<file path="config.mk">
export PLATFORM = asap7
export DESIGN_NAME = exec_muldiv
export DESIGN_NICKNAME = d
export VERILOG_FILES = /design/src/rtl/exec_pkg.sv /design/src/rtl/operand_fwd_mux.sv /design/src/rtl/exec_muldiv.sv
export SDC_FILE = /design/constraint.sdc
export NUM_CORES = 1
export LEC_CHECK = 0
export BUFFER_PORTS_ARGS = -buffer_cell BUFx2_ASAP7_75t_R
export CAP_MARGIN = 20
export CORE_ASPECT_RATIO = 0.8
export CORE_MARGIN = 1
export CORE_UTILIZATION = 40
export CORNER = BC
export DETAILED_ROUTE_END_ITERATION = 6
export GPL_TIMING_DRIVEN = 0
export SLEW_MARGIN = 20
export SYNTH_ARGS = -nofsm -noshare
export SYNTH_HDL_FRONTEND = slang
export SYNTH_SLANG_ARGS = --single-unit
</file>
<file path="constraint.sdc">
# times in ps, capacitances in fF
create_clock -name clk -period 636 [get_ports clk]
set_clock_uncertainty 20 [all_clocks]
set_input_delay 127.2 -clock clk [delete_from_list [all_inputs] [get_ports clk]]
set_output_delay 127.2 -clock clk [all_outputs]
set_load 5 [all_outputs]
</file>
<file path="src/rtl/exec_pkg.sv">
// ----------------------------------------------------------------------------
// exec_pkg
// Shared definitions for the multiply/divide execution unit:
//   - req_op operation encodings
//   - fwd_sel operand-source encodings
//   - FSM state enumeration
//   - small decode helpers used by the datapath
// ----------------------------------------------------------------------------
package exec_pkg;

    // Operation codes carried on req_op
    localparam logic [2:0] OP_MULT  = 3'b000;
    localparam logic [2:0] OP_MULTU = 3'b001;
    localparam logic [2:0] OP_DIV   = 3'b010;
    localparam logic [2:0] OP_DIVU  = 3'b011;
    localparam logic [2:0] OP_MTHI  = 3'b100;
    localparam logic [2:0] OP_MTLO  = 3'b101;
    localparam logic [2:0] OP_MFHI  = 3'b110;
    localparam logic [2:0] OP_MFLO  = 3'b111;

    // Operand source selects carried on fwd_sel_a / fwd_sel_b
    localparam logic [1:0] FWD_REG     = 2'b00;
    localparam logic [1:0] FWD_WB      = 2'b01;
    localparam logic [1:0] FWD_MEM     = 2'b10;
    localparam logic [1:0] FWD_REG_ALT = 2'b11;

    // Control FSM states
    typedef enum logic [1:0] {
        ST_IDLE = 2'd0,
        ST_RUN  = 2'd1,
        ST_FIX  = 2'd2
    } state_t;

    // True for the two divide operations
    function automatic logic op_is_div(input logic [2:0] op);
        return (op == OP_DIV) || (op == OP_DIVU);
    endfunction

    // True for the two signed operations
    function automatic logic op_is_signed(input logic [2:0] op);
        return (op == OP_MULT) || (op == OP_DIV);
    endfunction

endpackage

</file>
<file path="src/rtl/operand_fwd_mux.sv">
// ----------------------------------------------------------------------------
// operand_fwd_mux
// Selects one execution operand from the register file or one of the two
// forwarding paths.
//   i_sel   : source select (00 reg, 01 wb, 10 mem, 11 reg)
//   i_reg   : register-file value
//   i_wb    : write-back stage forwarded value
//   i_mem   : memory stage forwarded value
//   o_data  : selected operand
// ----------------------------------------------------------------------------
module operand_fwd_mux
    import exec_pkg::*;
#(
    parameter int DATA_W = 32
) (
    input  logic [1:0]        i_sel,
    input  logic [DATA_W-1:0] i_reg,
    input  logic [DATA_W-1:0] i_wb,
    input  logic [DATA_W-1:0] i_mem,
    output logic [DATA_W-1:0] o_data
);

    always_comb begin
        o_data = i_reg;
        case (i_sel)
            FWD_WB:  o_data = i_wb;
            FWD_MEM: o_data = i_mem;
            default: o_data = i_reg;   // 00 and 11 both take the register file
        endcase
    end

endmodule

</file>
<file path="src/rtl/exec_muldiv.sv">
// ----------------------------------------------------------------------------
// exec_muldiv
// Iterative multiply/divide unit owning the architectural HI/LO registers.
// All state changes on the falling edge of clk; rst is asynchronous.
//
// Ports:
//   clk, rst           : clock, asynchronous active-high reset
//   stop_debug         : freezes every register while high
//   req_valid, req_op  : request strobe and operation code
//   reg_a, reg_b       : register-file operands
//   mem_result         : memory-stage forwarded value
//   wb_result          : write-back-stage forwarded value
//   fwd_sel_a/b        : operand source selects
//   busy               : an operation is in flight (FSM not IDLE)
//   stall              : request present while busy; requester must hold it
//   done               : one-cycle completion pulse
//   div_by_zero        : pulses with done when a divide had a zero divisor
//   hi, lo             : architectural HI/LO
//   rd_data            : MFHI/MFLO read value (hi for MFHI, otherwise lo)
//
// Handshake: a request is taken on a falling edge with req_valid=1, busy=0
// and stop_debug=0. While busy, stall=req_valid and the request is ignored.
// ----------------------------------------------------------------------------
module exec_muldiv
    import exec_pkg::*;
#(
    parameter int DATA_W = 32
) (
    input  logic              clk,
    input  logic              rst,
    input  logic              stop_debug,
    input  logic              req_valid,
    input  logic [2:0]        req_op,
    input  logic [DATA_W-1:0] reg_a,
    input  logic [DATA_W-1:0] reg_b,
    input  logic [DATA_W-1:0] mem_result,
    input  logic [DATA_W-1:0] wb_result,
    input  logic [1:0]        fwd_sel_a,
    input  logic [1:0]        fwd_sel_b,
    output logic              busy,
    output logic              stall,
    output logic              done,
    output logic              div_by_zero,
    output logic [DATA_W-1:0] hi,
    output logic [DATA_W-1:0] lo,
    output logic [DATA_W-1:0] rd_data
);

    localparam int                CNT_W    = $clog2(DATA_W + 1);
    localparam logic [CNT_W-1:0]  CNT_LOAD = CNT_W'(DATA_W);
    localparam logic [CNT_W-1:0]  CNT_LAST = CNT_W'(1);

    // ------------------------------------------------------------------
    // Operand selection
    // ------------------------------------------------------------------
    logic [DATA_W-1:0] w_opa;
    logic [DATA_W-1:0] w_opb;

    operand_fwd_mux #(.DATA_W(DATA_W)) u_fwd_a (
        .i_sel  (fwd_sel_a),
        .i_reg  (reg_a),
        .i_wb   (wb_result),
        .i_mem  (mem_result),
        .o_data (w_opa)
    );

    operand_fwd_mux #(.DATA_W(DATA_W)) u_fwd_b (
        .i_sel  (fwd_sel_b),
        .i_reg  (reg_b),
        .i_wb   (wb_result),
        .i_mem  (mem_result),
        .o_data (w_opb)
    );

    // ------------------------------------------------------------------
    // Registers
    // ------------------------------------------------------------------
    state_t            r_state;
    logic [CNT_W-1:0]  r_cnt;
    logic [DATA_W-1:0] r_hi;
    logic [DATA_W-1:0] r_lo;
    logic [DATA_W-1:0] r_work_hi;   // partial product high half / remainder
    logic [DATA_W-1:0] r_work_lo;   // multiplier shifting out / quotient shifting in
    logic [DATA_W-1:0] r_opnd_b;    // multiplicand or divisor magnitude
    logic              r_is_div;
    logic              r_is_signed;
    logic              r_sign_a;
    logic              r_sign_b;
    logic              r_dbz;       // pending operation is a divide by zero
    logic              r_done;
    logic              r_dbz_out;

    // ------------------------------------------------------------------
    // Combinational control and datapath
    // ------------------------------------------------------------------
    logic                w_accept;
    logic                w_signed_op;
    logic                w_sign_a;
    logic                w_sign_b;
    logic [DATA_W-1:0]   w_abs_a;
    logic [DATA_W-1:0]   w_abs_b;
    logic [DATA_W:0]     w_sum;
    logic [DATA_W:0]     w_shift;
    logic [DATA_W:0]     w_diff;
    logic [2*DATA_W-1:0] w_prod_neg;
    logic [DATA_W-1:0]   w_quo_neg;
    logic [DATA_W-1:0]   w_rem_neg;

    assign busy     = (r_state != ST_IDLE);
    assign stall    = req_valid & busy;
    assign w_accept = req_valid & ~busy & ~stop_debug;

    always_comb begin
        w_signed_op = op_is_signed(req_op);
        w_sign_a    = w_signed_op & w_opa[DATA_W-1];
        w_sign_b    = w_signed_op & w_opb[DATA_W-1];
        // The most-negative value maps to itself, which is its correct
        // unsigned magnitude.
        w_abs_a     = w_sign_a ? -w_opa : w_opa;
        w_abs_b     = w_sign_b ? -w_opb : w_opb;

        // Multiply step: conditionally add multiplicand into the high half,
        // then shift the whole product right by one (carry enters the top).
        w_sum = {1'b0, r_work_hi} + (r_work_lo[0] ? {1'b0, r_opnd_b} : {(DATA_W+1){1'b0}});

        // Restoring divide step: shift next dividend bit into the remainder
        // and trial-subtract. Because remainder < divisor, a nonnegative
        // difference never sets the top bit, so w_diff[DATA_W] is the borrow.
        w_shift = {r_work_hi, r_work_lo[DATA_W-1]};
        w_diff  = w_shift - {1'b0, r_opnd_b};

        w_prod_neg = -{r_work_hi, r_work_lo};
        w_quo_neg  = -r_work_lo;
        w_rem_neg  = -r_work_hi;
    end

    // ------------------------------------------------------------------
    // Control FSM and datapath registers
    // ------------------------------------------------------------------
    always_ff @(negedge clk or posedge rst) begin
        if (rst) begin
            r_state     <= ST_IDLE;
            r_cnt       <= '0;
            r_hi        <= '0;
            r_lo        <= '0;
            r_work_hi   <= '0;
            r_work_lo   <= '0;
            r_opnd_b    <= '0;
            r_is_div    <= 1'b0;
            r_is_signed <= 1'b0;
            r_sign_a    <= 1'b0;
            r_sign_b    <= 1'b0;
            r_dbz       <= 1'b0;
            r_done      <= 1'b0;
            r_dbz_out   <= 1'b0;
        end else if (!stop_debug) begin
            r_done    <= 1'b0;
            r_dbz_out <= 1'b0;
            case (r_state)
                ST_IDLE: begin
                    if (w_accept) begin
                        case (req_op)
                            OP_MTHI: r_hi <= w_opa;
                            OP_MTLO: r_lo <= w_opa;
                            OP_MULT, OP_MULTU, OP_DIV, OP_DIVU: begin
                                r_is_div    <= op_is_div(req_op);
                                r_is_signed <= w_signed_op;
                                r_sign_a    <= w_sign_a;
                                r_sign_b    <= w_sign_b;
                                r_work_hi   <= '0;
                                r_work_lo   <= w_abs_a;
                                r_opnd_b    <= w_abs_b;
                                if (op_is_div(req_op) && (w_opb == '0)) begin
                                    // Skip the iterations; FIX only signals.
                                    r_dbz   <= 1'b1;
                                    r_state <= ST_FIX;
                                end else begin
                                    r_dbz   <= 1'b0;
                                    r_cnt   <= CNT_LOAD;
                                    r_state <= ST_RUN;
                                end
                            end
                            default: ;   // MFHI/MFLO are served by rd_data
                        endcase
                    end
                end

                ST_RUN: begin
                    if (r_is_div) begin
                        if (w_diff[DATA_W]) begin
                            r_work_hi <= w_shift[DATA_W-1:0];
                            r_work_lo <= {r_work_lo[DATA_W-2:0], 1'b0};
                        end else begin
                            r_work_hi <= w_diff[DATA_W-1:0];
                            r_work_lo <= {r_work_lo[DATA_W-2:0], 1'b1};
                        end
                    end else begin
                        r_work_hi <= w_sum[DATA_W:1];
                        r_work_lo <= {w_sum[0], r_work_lo[DATA_W-1:1]};
                    end
                    r_cnt <= r_cnt - CNT_LAST;
                    if (r_cnt == CNT_LAST) begin
                        r_state <= ST_FIX;
                    end
                end

                ST_FIX: begin
                    r_done <= 1'b1;
                    if (r_dbz) begin
                        r_dbz_out <= 1'b1;
                    end else if (r_is_div) begin
                        r_lo <= (r_is_signed && (r_sign_a ^ r_sign_b)) ? w_quo_neg : r_work_lo;
                        r_hi <= (r_is_signed && r_sign_a) ? w_rem_neg : r_work_hi;
                    end else if (r_is_signed && (r_sign_a ^ r_sign_b)) begin
                        {r_hi, r_lo} <= w_prod_neg;
                    end else begin
                        r_hi <= r_work_hi;
                        r_lo <= r_work_lo;
                    end
                    r_dbz   <= 1'b0;
                    r_state <= ST_IDLE;
                end

                default: r_state <= ST_IDLE;
            endcase
        end
    end

    assign done        = r_done;
    assign div_by_zero = r_dbz_out;
    assign hi          = r_hi;
    assign lo          = r_lo;
    assign rd_data     = (req_op == OP_MFHI) ? r_hi : r_lo;

endmodule

</file>
==> flow_summary.json, run 1 <==
{
  "status": "finished with violations",
  "violations": "setup timing",
  "leakagePower_uw": 0.256,
  "drc": 0,
  "finalPower_uw": 6360,
  "grt_max_degree": 73,
  "timing.slew.headroom": 0.578,
  "portBuffers": 235,
  "setup_violations": 76,
  "cts_sinks": 175,
  "synth_cell_type_count": 43,
  "tns_ps": -2147,
  "routed_wl_mm": 10.6,
  "cp_top_family": "simple AND/OR/NAND/NOR gates",
  "drtPass1Iterations": 4,
  "yosysSeqAreaShare": 0.218,
  "via_count": 28700,
  "design.die.area_um2": 874,
  "critPathCaptureType": "register",
  "hold_class": "register to register",
  "core_area_um2": 747,
  "regArea_um2": 66.3,
  "path_buf_inv": 2,
  "mostFrequentLayoutCell": "INVx1",
  "worst_pin_slew_ps": 135,
  "clk_pin_slew_ps": 7,
  "place.detailed.hpwl_mm": 8.52,
  "max_stage_delay_ps": 37,
  "clockBufferDepth": 2,
  "final_util": 0.505,
  "cp_cell_sequence": "BUFx12f > XOR2x2 > BUFx6f > OR2x2 > OA211x2 > OR5x1 > OR5x1 > OR3x2 > OR2x2 > OR3x1 > AND2x4 > AO21x1 > AO32x1",
  "area_growth_pct": 24.2,
  "syn_inst": 2543,
  "h-tree-depth": 4,
  "worstSetupPathType": "input port to register",
  "ant_nets": 0,
  "grt_pass1_wl_mm": 15.0,
  "grt_pass1_vias": 24600,
  "cts_buffers": 17,
  "finalNetCount": 3435,
  "syn_area_um2": 304,
  "avgRoutedWirePerCell_um": 3.01,
  "ys.flop_type": "DFFASRHQNx1",
  "p_per_area_nw_per_um2": 16900,
  "maxCapViolCount": 0,
  "arrival_ps": 427,
  "slew_violations": 0,
  "whs_ps": 19.8,
  "drt_iter0_markers": 834,
  "ir_drop_mv": 4.43,
  "die_w_um": 32.8,
  "dp_slack_ps": -170,
  "synthArstFlopShare": 1.00,
  "multi_input_area_um2": 215,
  "crit_path_top_delay_cell": "OR5x1",
  "die_height_um": 26.6,
  "vias_per_cell": 8.12,
  "grt_overflow": 0,
  "cts_tree": "done",
  "hold_viol": 0,
  "grt_use_total": 0.141,
  "initial_utilization": 0.407,
  "yosys_warnings": 1,
  "critPathLaunchType": "input port",
  "fillers": 3996,
  "avgSynthCellArea_um2": 0.119,
  "gp_congestion": 0.650,
  "ioPinCount": 239,
  "insertion_delay_ps": 88,
  "setup_slack_ps": -69.0,
  "crit_required_ps": 358,
  "cts_root_buf": "BUFx8",
  "drive_gt1_frac": 0.502,
  "antenna-diode-count": 0,
  "synth-seq-cells": 175,
  "worstPathMaxFanout": 7,
  "rows": 90,
  "mostFrequentLayoutCells": "355 x INVx1, 339 x BUFx2, 274 x AO21x1",
  "rsz0062_at_grt": "yes"
}
==> metrics by stage <==
step	cell area (µm²)	std cells
floorplan	314	2717
global placement	338	3178
detailed placement	339	3180
CTS	365	3457
global route	377	3533
finish	377	3533
==> where the power goes <==
part	internal [µW]	leakage, µW	switching (µW)
sequential	706	0.0210	178
clock	355	0.0105	360
combinational	2490	0.224	2270
==> flip-flops by register name (all words and copies together), names as in the netlist <==
register	flops
done	1
r_work_hi	32
div_by_zero	1
r_cnt	6
r_opnd_b	32
r_is_div	1
r_work_lo	32
r_state	2
r_sign_a	1
r_sign_b	1
hi	32
lo	32
r_dbz	1
r_is_signed	1
==> cell type report <==
class,instances,area share
tie cells,175,0.0203
clock buffers,19,0.0153
plain buffers,199,0.0470
flip-flops and latches,175,0.176
inverters,208,0.0255
repair buffers,384,0.0960
clock inverters,188,0.0320
multi-input cells,1959,0.571
well taps,226,0.0175
==> worst paths after layout <==
| check | start | to | slack, ps | depth (start not counted) |
|---|---|---|---|---|
| max reg2reg | r_work_lo[0] | r_work_hi[31] | 27 | 19 |
| max in group asynchronous | rst | r_opnd_b[27] | 126 | 3 |
| max | fwd_sel_b[1] | r_cnt[3] | -69 | 13 |
| min | lo[8] | lo[8] | 20 | 1 |
| min reg2reg | lo[8] | lo[8] | 20 | 1 |
| min in group asynchronous | rst | hi[27] | 348 | 2 |
==> per-layer routing <==
layer / GRT usage / vias up / routed length, µm / part of all wire
M4: 0.0763 / 246 / 1850 / 0.17
M5: 0.0287 / 8 / 219 / 0.021
M2: 0.351 / 15600 / 4080 / 0.38
M6: 0.0000708 / 0 / 6 / 0.00056
M1: - / 10100 / - / -
M7: 0 / - / 0 / 0
M3: 0.241 / 2691 / 4480 / 0.42
==> synthesized netlist by cell type, types with 10 or more instances <==
master,n,area share
AND2x2,169,0.049
AND3x1,79,0.023
AND4x1,35,0.012
AND5x1,16,0.0061
AO211x2,10,0.0077
AO21x1,283,0.082
AO221x1,19,0.0091
AO32x1,24,0.0092
AOI21x1,81,0.031
BUFx2,197,0.047
DFFASRHQNx1,175,0.22
INVx1,209,0.030
MAJx2,51,0.022
NAND2x1,191,0.055
NOR2x1,82,0.024
OA211x2,145,0.056
OA21x2,178,0.060
OA22x2,25,0.012
OAI21x1,31,0.012
OR2x2,122,0.035
OR3x1,82,0.024
XNOR2x2,216,0.11
XOR2x2,48,0.025
==> cell families (layout without fill, tap and decap cells) <==
| kind of cell | count (synthesis) | after routing | synth area share |
|---|---|---|---|
| buf+inv | 408 | 998 | 0.0784 |
| other cells | 1 | 175 | 0.000144 |
| flops | 175 | 175 | 0.218 |
| fa+ha+maj | 53 | 53 | 0.0234 |
| compound gates | 847 | 847 | 0.306 |
| simple gates | 795 | 795 | 0.234 |
| xor+xnor | 264 | 264 | 0.139 |
==> what timing repair did <==
item	CTS	global route
cloned	1	7
hold buffers	0	0
setup endpoints to repair	92	131
setup buffers	70	71
pin swaps	44	72
gates resized for setup	57	225
No activity file was read; power rests on OpenSTA's default activity.
==> run 2: changes to the inputs <==
- CORE_UTILIZATION: 40 -> 37
- CTS_CLUSTER_DIAMETER: not set -> 10
==> run 2 against run 1 <==
The run still ends with setup timing unresolved. Non-clock buffer count down 45. Via count down 0.23%. Flip-flop and latch count unchanged. Largest cell class unchanged.
==> flow_summary.json, run 2 (synthesized netlist as in run 1, its figures left out) <==
{
  "cts_root_buf": "BUFx8",
  "whs_ps": 19.8,
  "routed_wl_mm": 10.7,
  "arrival_ps": 423,
  "antenna-diode-count": 0,
  "portBuffers": 235,
  "place.detailed.hpwl_mm": 8.58,
  "design.die.area_um2": 940,
  "cts_sinks": 175,
  "hold_viol": 0,
  "area_growth_pct": 21.3,
  "critPathLaunchType": "input port",
  "rows": 94,
  "max_stage_delay_ps": 36,
  "die_height_um": 27.6,
  "crit_path_top_delay_cell": "OR4x2",
  "wl_m3_mm": 4.41,
  "gp_congestion": 0.638,
  "mostFrequentLayoutCells": "374 x INVx1, 357 x BUFx2, 276 x AO21x1",
  "drt-m2-wl_mm": 4.12,
  "final_util": 0.454,
  "core_area_um2": 811,
  "dp.cells": 3190,
  "setup_violations": 48,
  "final_cell_count_no_fill": 3497,
  "mostFrequentLayoutCell": "INVx1",
  "ioPinCount": 239,
  "finalNetCount": 3390,
  "p_per_area_nw_per_um2": 16900,
  "avgRoutedWirePerCell_um": 3.05,
  "rsz0062_at_grt": "yes",
  "drc": 0,
  "m4_length_mm": 1.90,
  "setup_slack_ps": -66.5,
  "cp_cell_sequence": "BUFx12f > XOR2x2 > BUFx6f > OR2x2 > OA211x2 > OR4x1 > OR4x2 > OR4x1 > OR3x1 > OR2x2 > OA21x2 > XOR2x2 > OA21x2",
  "ant_nets": 0,
  "drive_gt1_frac": 0.487,
  "via_count": 28600,
  "initial_utilization": 0.374,
  "leakagePower_uw": 0.245,
  "grt_pass1_wl_mm": 15.0,
  "worstPathMaxFanout": 6,
  "timing.slew.headroom": 0.529,
  "grt_pass1_vias": 24400,
  "drt_iter0_markers": 700,
  "clockBufferDepth": 2,
  "slew_violations": 0,
  "grt_overflow": 0,
  "maxCapViolCount": 0,
  "grt_use_total": 0.132,
  "tns_ps": -1778,
  "vias_per_cell": 8.19,
  "cts_tree": "done",
  "insertion_delay_ps": 82,
  "worstSetupPathType": "input port to register",
  "critPathCaptureType": "register",
  "cts_buffers": 17,
  "worst_pin_slew_ps": 151,
  "ir_drop_mv": 5.90,
  "h-tree-depth": 4,
  "grt_max_degree": 71,
  "clk_pin_slew_ps": 7,
  "drtPass1Iterations": 4,
  "crit_required_ps": 357,
  "hold_class": "register to register",
  "status": "finished with violations",
  "violations": "setup timing",
  "die_w_um": 34.0
}
[run 2: power breakdown]
group	total, µW	switching (µW)	internal (µW)
clock	680	336	344
combinational	4670	2250	2410
sequential	886	179	707
[run 2: through the flow]
step	cell area, µm²	total power [µW]	setup WS (ps)
3_5_place_dp	339	5410	-173
6_report	368	6240	-66.5
4_1_cts	364	6100	-67.7
2_1_floorplan	314	4730	-143
5_1_grt	368	6400	-69.0
3_3_place_gp	338	5390	-171
[run 2: path summary, 6_finish.rpt]
kind                         startpoint  depth (start not counted)  slack, ps            end
setup reg to reg           r_work_lo[0]                         19         15  r_work_hi[31]
hold / removal                    lo[3]                          1         20          lo[3]
min in group asynchronous           rst                          2        361  r_work_hi[24]
setup / recovery           fwd_sel_b[0]                         13        -66   r_opnd_b[16]
hold reg to reg                   lo[3]                          1         20          lo[3]
max in group asynchronous           rst                          3        130   r_opnd_b[19]
[run 2: layout make-up]
cell class	instances	area, µm²
fillers	4253	443
multi-input cells	1959	215
flip-flops and latches	175	66.3
repair buffers	340	29.5
plain buffers	198	17.0
clock inverters	188	10.9
inverters	208	9.33
tie cells	175	7.65
well taps	236	6.88
clock buffers	18	5.74
[run 2: critical path: cells and delay by family]
| family | cells | cell delay (ps) |
|---|---|---|
| buf+inv | 2 | 27 |
| compound gates | 3 | 62 |
| xor+xnor | 2 | 49 |
| simple gates | 6 | 155 |
[run 2: what timing repair did]
action	CTS	global route
gates resized for setup	53	94
setup buffers	69	34
hold endpoints to repair	0	0
hold buffers	0	0
gates cloned	1	0
setup endpoints to repair	92	99
pin swaps	32	49
[run 2: per-layer routing]
| layer | global-route usage | share of wire |
|---|---|---|
| M7 | 0 | 0 |
| M4 | 0.0749 | 0.18 |
| M6 | 0.000132 | 0.00047 |
| M5 | 0.0266 | 0.020 |
| M2 | 0.331 | 0.39 |
| M3 | 0.220 | 0.41 |
==> run 3: changes to the inputs <==
- BUFFER_PORTS_ARGS: -buffer_cell BUFx2_ASAP7_75t_R -> -buffer_cell BUFx4_ASAP7_75t_R
- GPL_TIMING_DRIVEN: 0 -> not set
- TNS_END_PERCENT: not set -> 100
==> run 3 against run 2 <==
The flow still finishes with violations (setup timing). Register-to-register slack improved by 150 ps. Sequential share of layout area shrank 0.64 points. Combinational power down 6.6%. Critical path depth shrank 1. Design area rose by 3.7%. Flip-flop and latch count stayed put. Wire length is 6.1% lower. Clock-buffer cell count did not move. Global-route usage fell by 0.70 points. Critical endpoint unchanged.
==> flow_summary.json, run 3 (synthesized netlist as in run 1, its figures left out) <==
{
  "status": "finished with violations",
  "violations": "setup timing",
  "cts_sinks": 175,
  "finalNetCount": 3412,
  "cts_tree": "done",
  "final_cell_count_no_fill": 3520,
  "mostFrequentLayoutCell": "INVx1",
  "crit_path_top_delay_cell": "OR4x2",
  "leakagePower_uw": 0.263,
  "crit_required_ps": 349,
  "grt_pass1_vias": 24600,
  "cts_hold_buf": 0,
  "timing.slew.headroom": 0.200,
  "ant_nets": 0,
  "fillers": 4114,
  "core_area_um2": 811,
  "dp.cells": 3226,
  "place.detailed.hpwl_mm": 7.98,
  "die_w_um": 34.0,
  "multi_input_area_um2": 215,
  "cts_buffers": 17,
  "grt_pass1_wl_mm": 14.5,
  "cp_cell_sequence": "BUFx12f > XOR2x2 > OR2x2 > AO33x2 > OR4x1 > OR4x2 > OR4x1 > OR3x1 > OR2x2 > OA21x2 > XOR2x2 > OA21x2",
  "dp_slack_ps": -143,
  "rsz0062_at_grt": "yes",
  "setup_slack_ps": -58.1,
  "design.die.area_um2": 940,
  "critPathCaptureType": "register",
  "die_height_um": 27.6,
  "grt_max_degree": 73,
  "crit_start": "fwd_sel_b[1]",
  "drive_gt1_frac": 0.490,
  "grt_overflow": 0,
  "ioPinCount": 239,
  "cts_root_buf": "BUFx8",
  "initial_utilization": 0.374,
  "avgRoutedWirePerCell_um": 2.84,
  "hp-start": "lo[6]",
  "antenna-diode-count": 0,
  "drc": 0,
  "worstSetupPathType": "input port to register",
  "mostFrequentLayoutCells": "376 x INVx1, 279 x AO21x1, 249 x BUFx3",
  "ir_drop_mv": 5.06,
  "worstPathMaxFanout": 5,
  "worst_pin_slew_ps": 256,
  "area_growth_pct": 25.8,
  "critPathLaunchType": "input port",
  "routed_wl_mm": 10.0,
  "path_buf_inv": 1,
  "clockBufferDepth": 2,
  "insertion_delay_ps": 74,
  "hold_viol": 0,
  "p_per_area_nw_per_um2": 16300,
  "via_count": 28100,
  "hold_class": "register to register",
  "reg2reg_from": "r_work_hi[13]",
  "final_util": 0.471,
  "slew_violations": 0,
  "max_stage_delay_ps": 34,
  "drt_iter0_markers": 583,
  "gp_congestion": 0.630,
  "arrival_ps": 407,
  "maxCapViolCount": 0,
  "drtPass1Iterations": 4,
  "whs_ps": 20.7,
  "portBuffers": 238,
  "grt_use_total": 0.125,
  "setup_violations": 56,
  "regArea_um2": 66.3,
  "h-tree-depth": 4,
  "rows": 94,
  "cp_top_family": "simple AND/OR/NAND/NOR gates",
  "vias_per_cell": 7.97,
  "clk_pin_slew_ps": 8
}
## run 3: changes by cell type in the layout (fill, tap and decap cells not counted), sizes merged
cell	previous run	this run
AND2	170	171
BUF	556	576
CKINVDC	9	11
INV	387	386
XOR2	48	49
## run 3: per-stage QoR
stage / TNS [ps] / instance area (µm²) / power (µW)
after floorplan: -5430 / 314 / 4730
after global placement: -10268 / 352 / 5390
after detailed placement: -10466 / 352 / 5410
after CTS: -1523 / 379 / 6170
after global routing: -2119 / 382 / 6400
final: -2116 / 382 / 6230
## run 3: power by group
part / leakage, µW / internal (µW) / total [µW] / switching [µW]
combinational: 0.231 / 2440 / 4360 / 1920
sequential: 0.0210 / 707 / 1140 / 438
clock: 0.0109 / 348 / 724 / 376
## run 3: cell type report
| type | instances | area share |
|---|---|---|
| tie cells | 175 | 0.0200 |
| repair buffers | 558 | 0.154 |
| multi-input cells | 1961 | 0.564 |
| flip-flops and latches | 175 | 0.174 |
| inverters | 208 | 0.0243 |
| clock buffers | 18 | 0.0145 |
| clock inverters | 189 | 0.0320 |
| well taps | 236 | 0.0180 |
## run 3: what timing repair did
| item | CTS | global route |
|---|---|---|
| setup buffers | 68 | 14 |
| gates resized for setup | 86 | 39 |
| gates cloned | 8 | 3 |
| pin swaps | 73 | 45 |
| setup endpoints to repair | 119 | 79 |
## run 3: layer usage
layer / track usage / wire, µm / part of all wire / vias up
M1: - / - / - / 10100
M2: 0.314 / 3970 / 0.40 / 15300
M3: 0.218 / 4280 / 0.43 / 2421
M4: 0.0620 / 1600 / 0.16 / 239
M5: 0.0219 / 163 / 0.016 / 0
M6: 0 / 0 / 0 / 0
M7: 0 / 0 / 0 / -
## run 3: worst paths after layout
path,endpoint,slack (ps),cells past startpoint
max,r_opnd_b[16],-58,12
min,lo[6],21,1
max reg2reg,r_work_hi[17],170,12
min reg2reg,lo[6],21,1
max in group asynchronous,r_work_hi[25],142,3
min in group asynchronous,hi[29],369,2
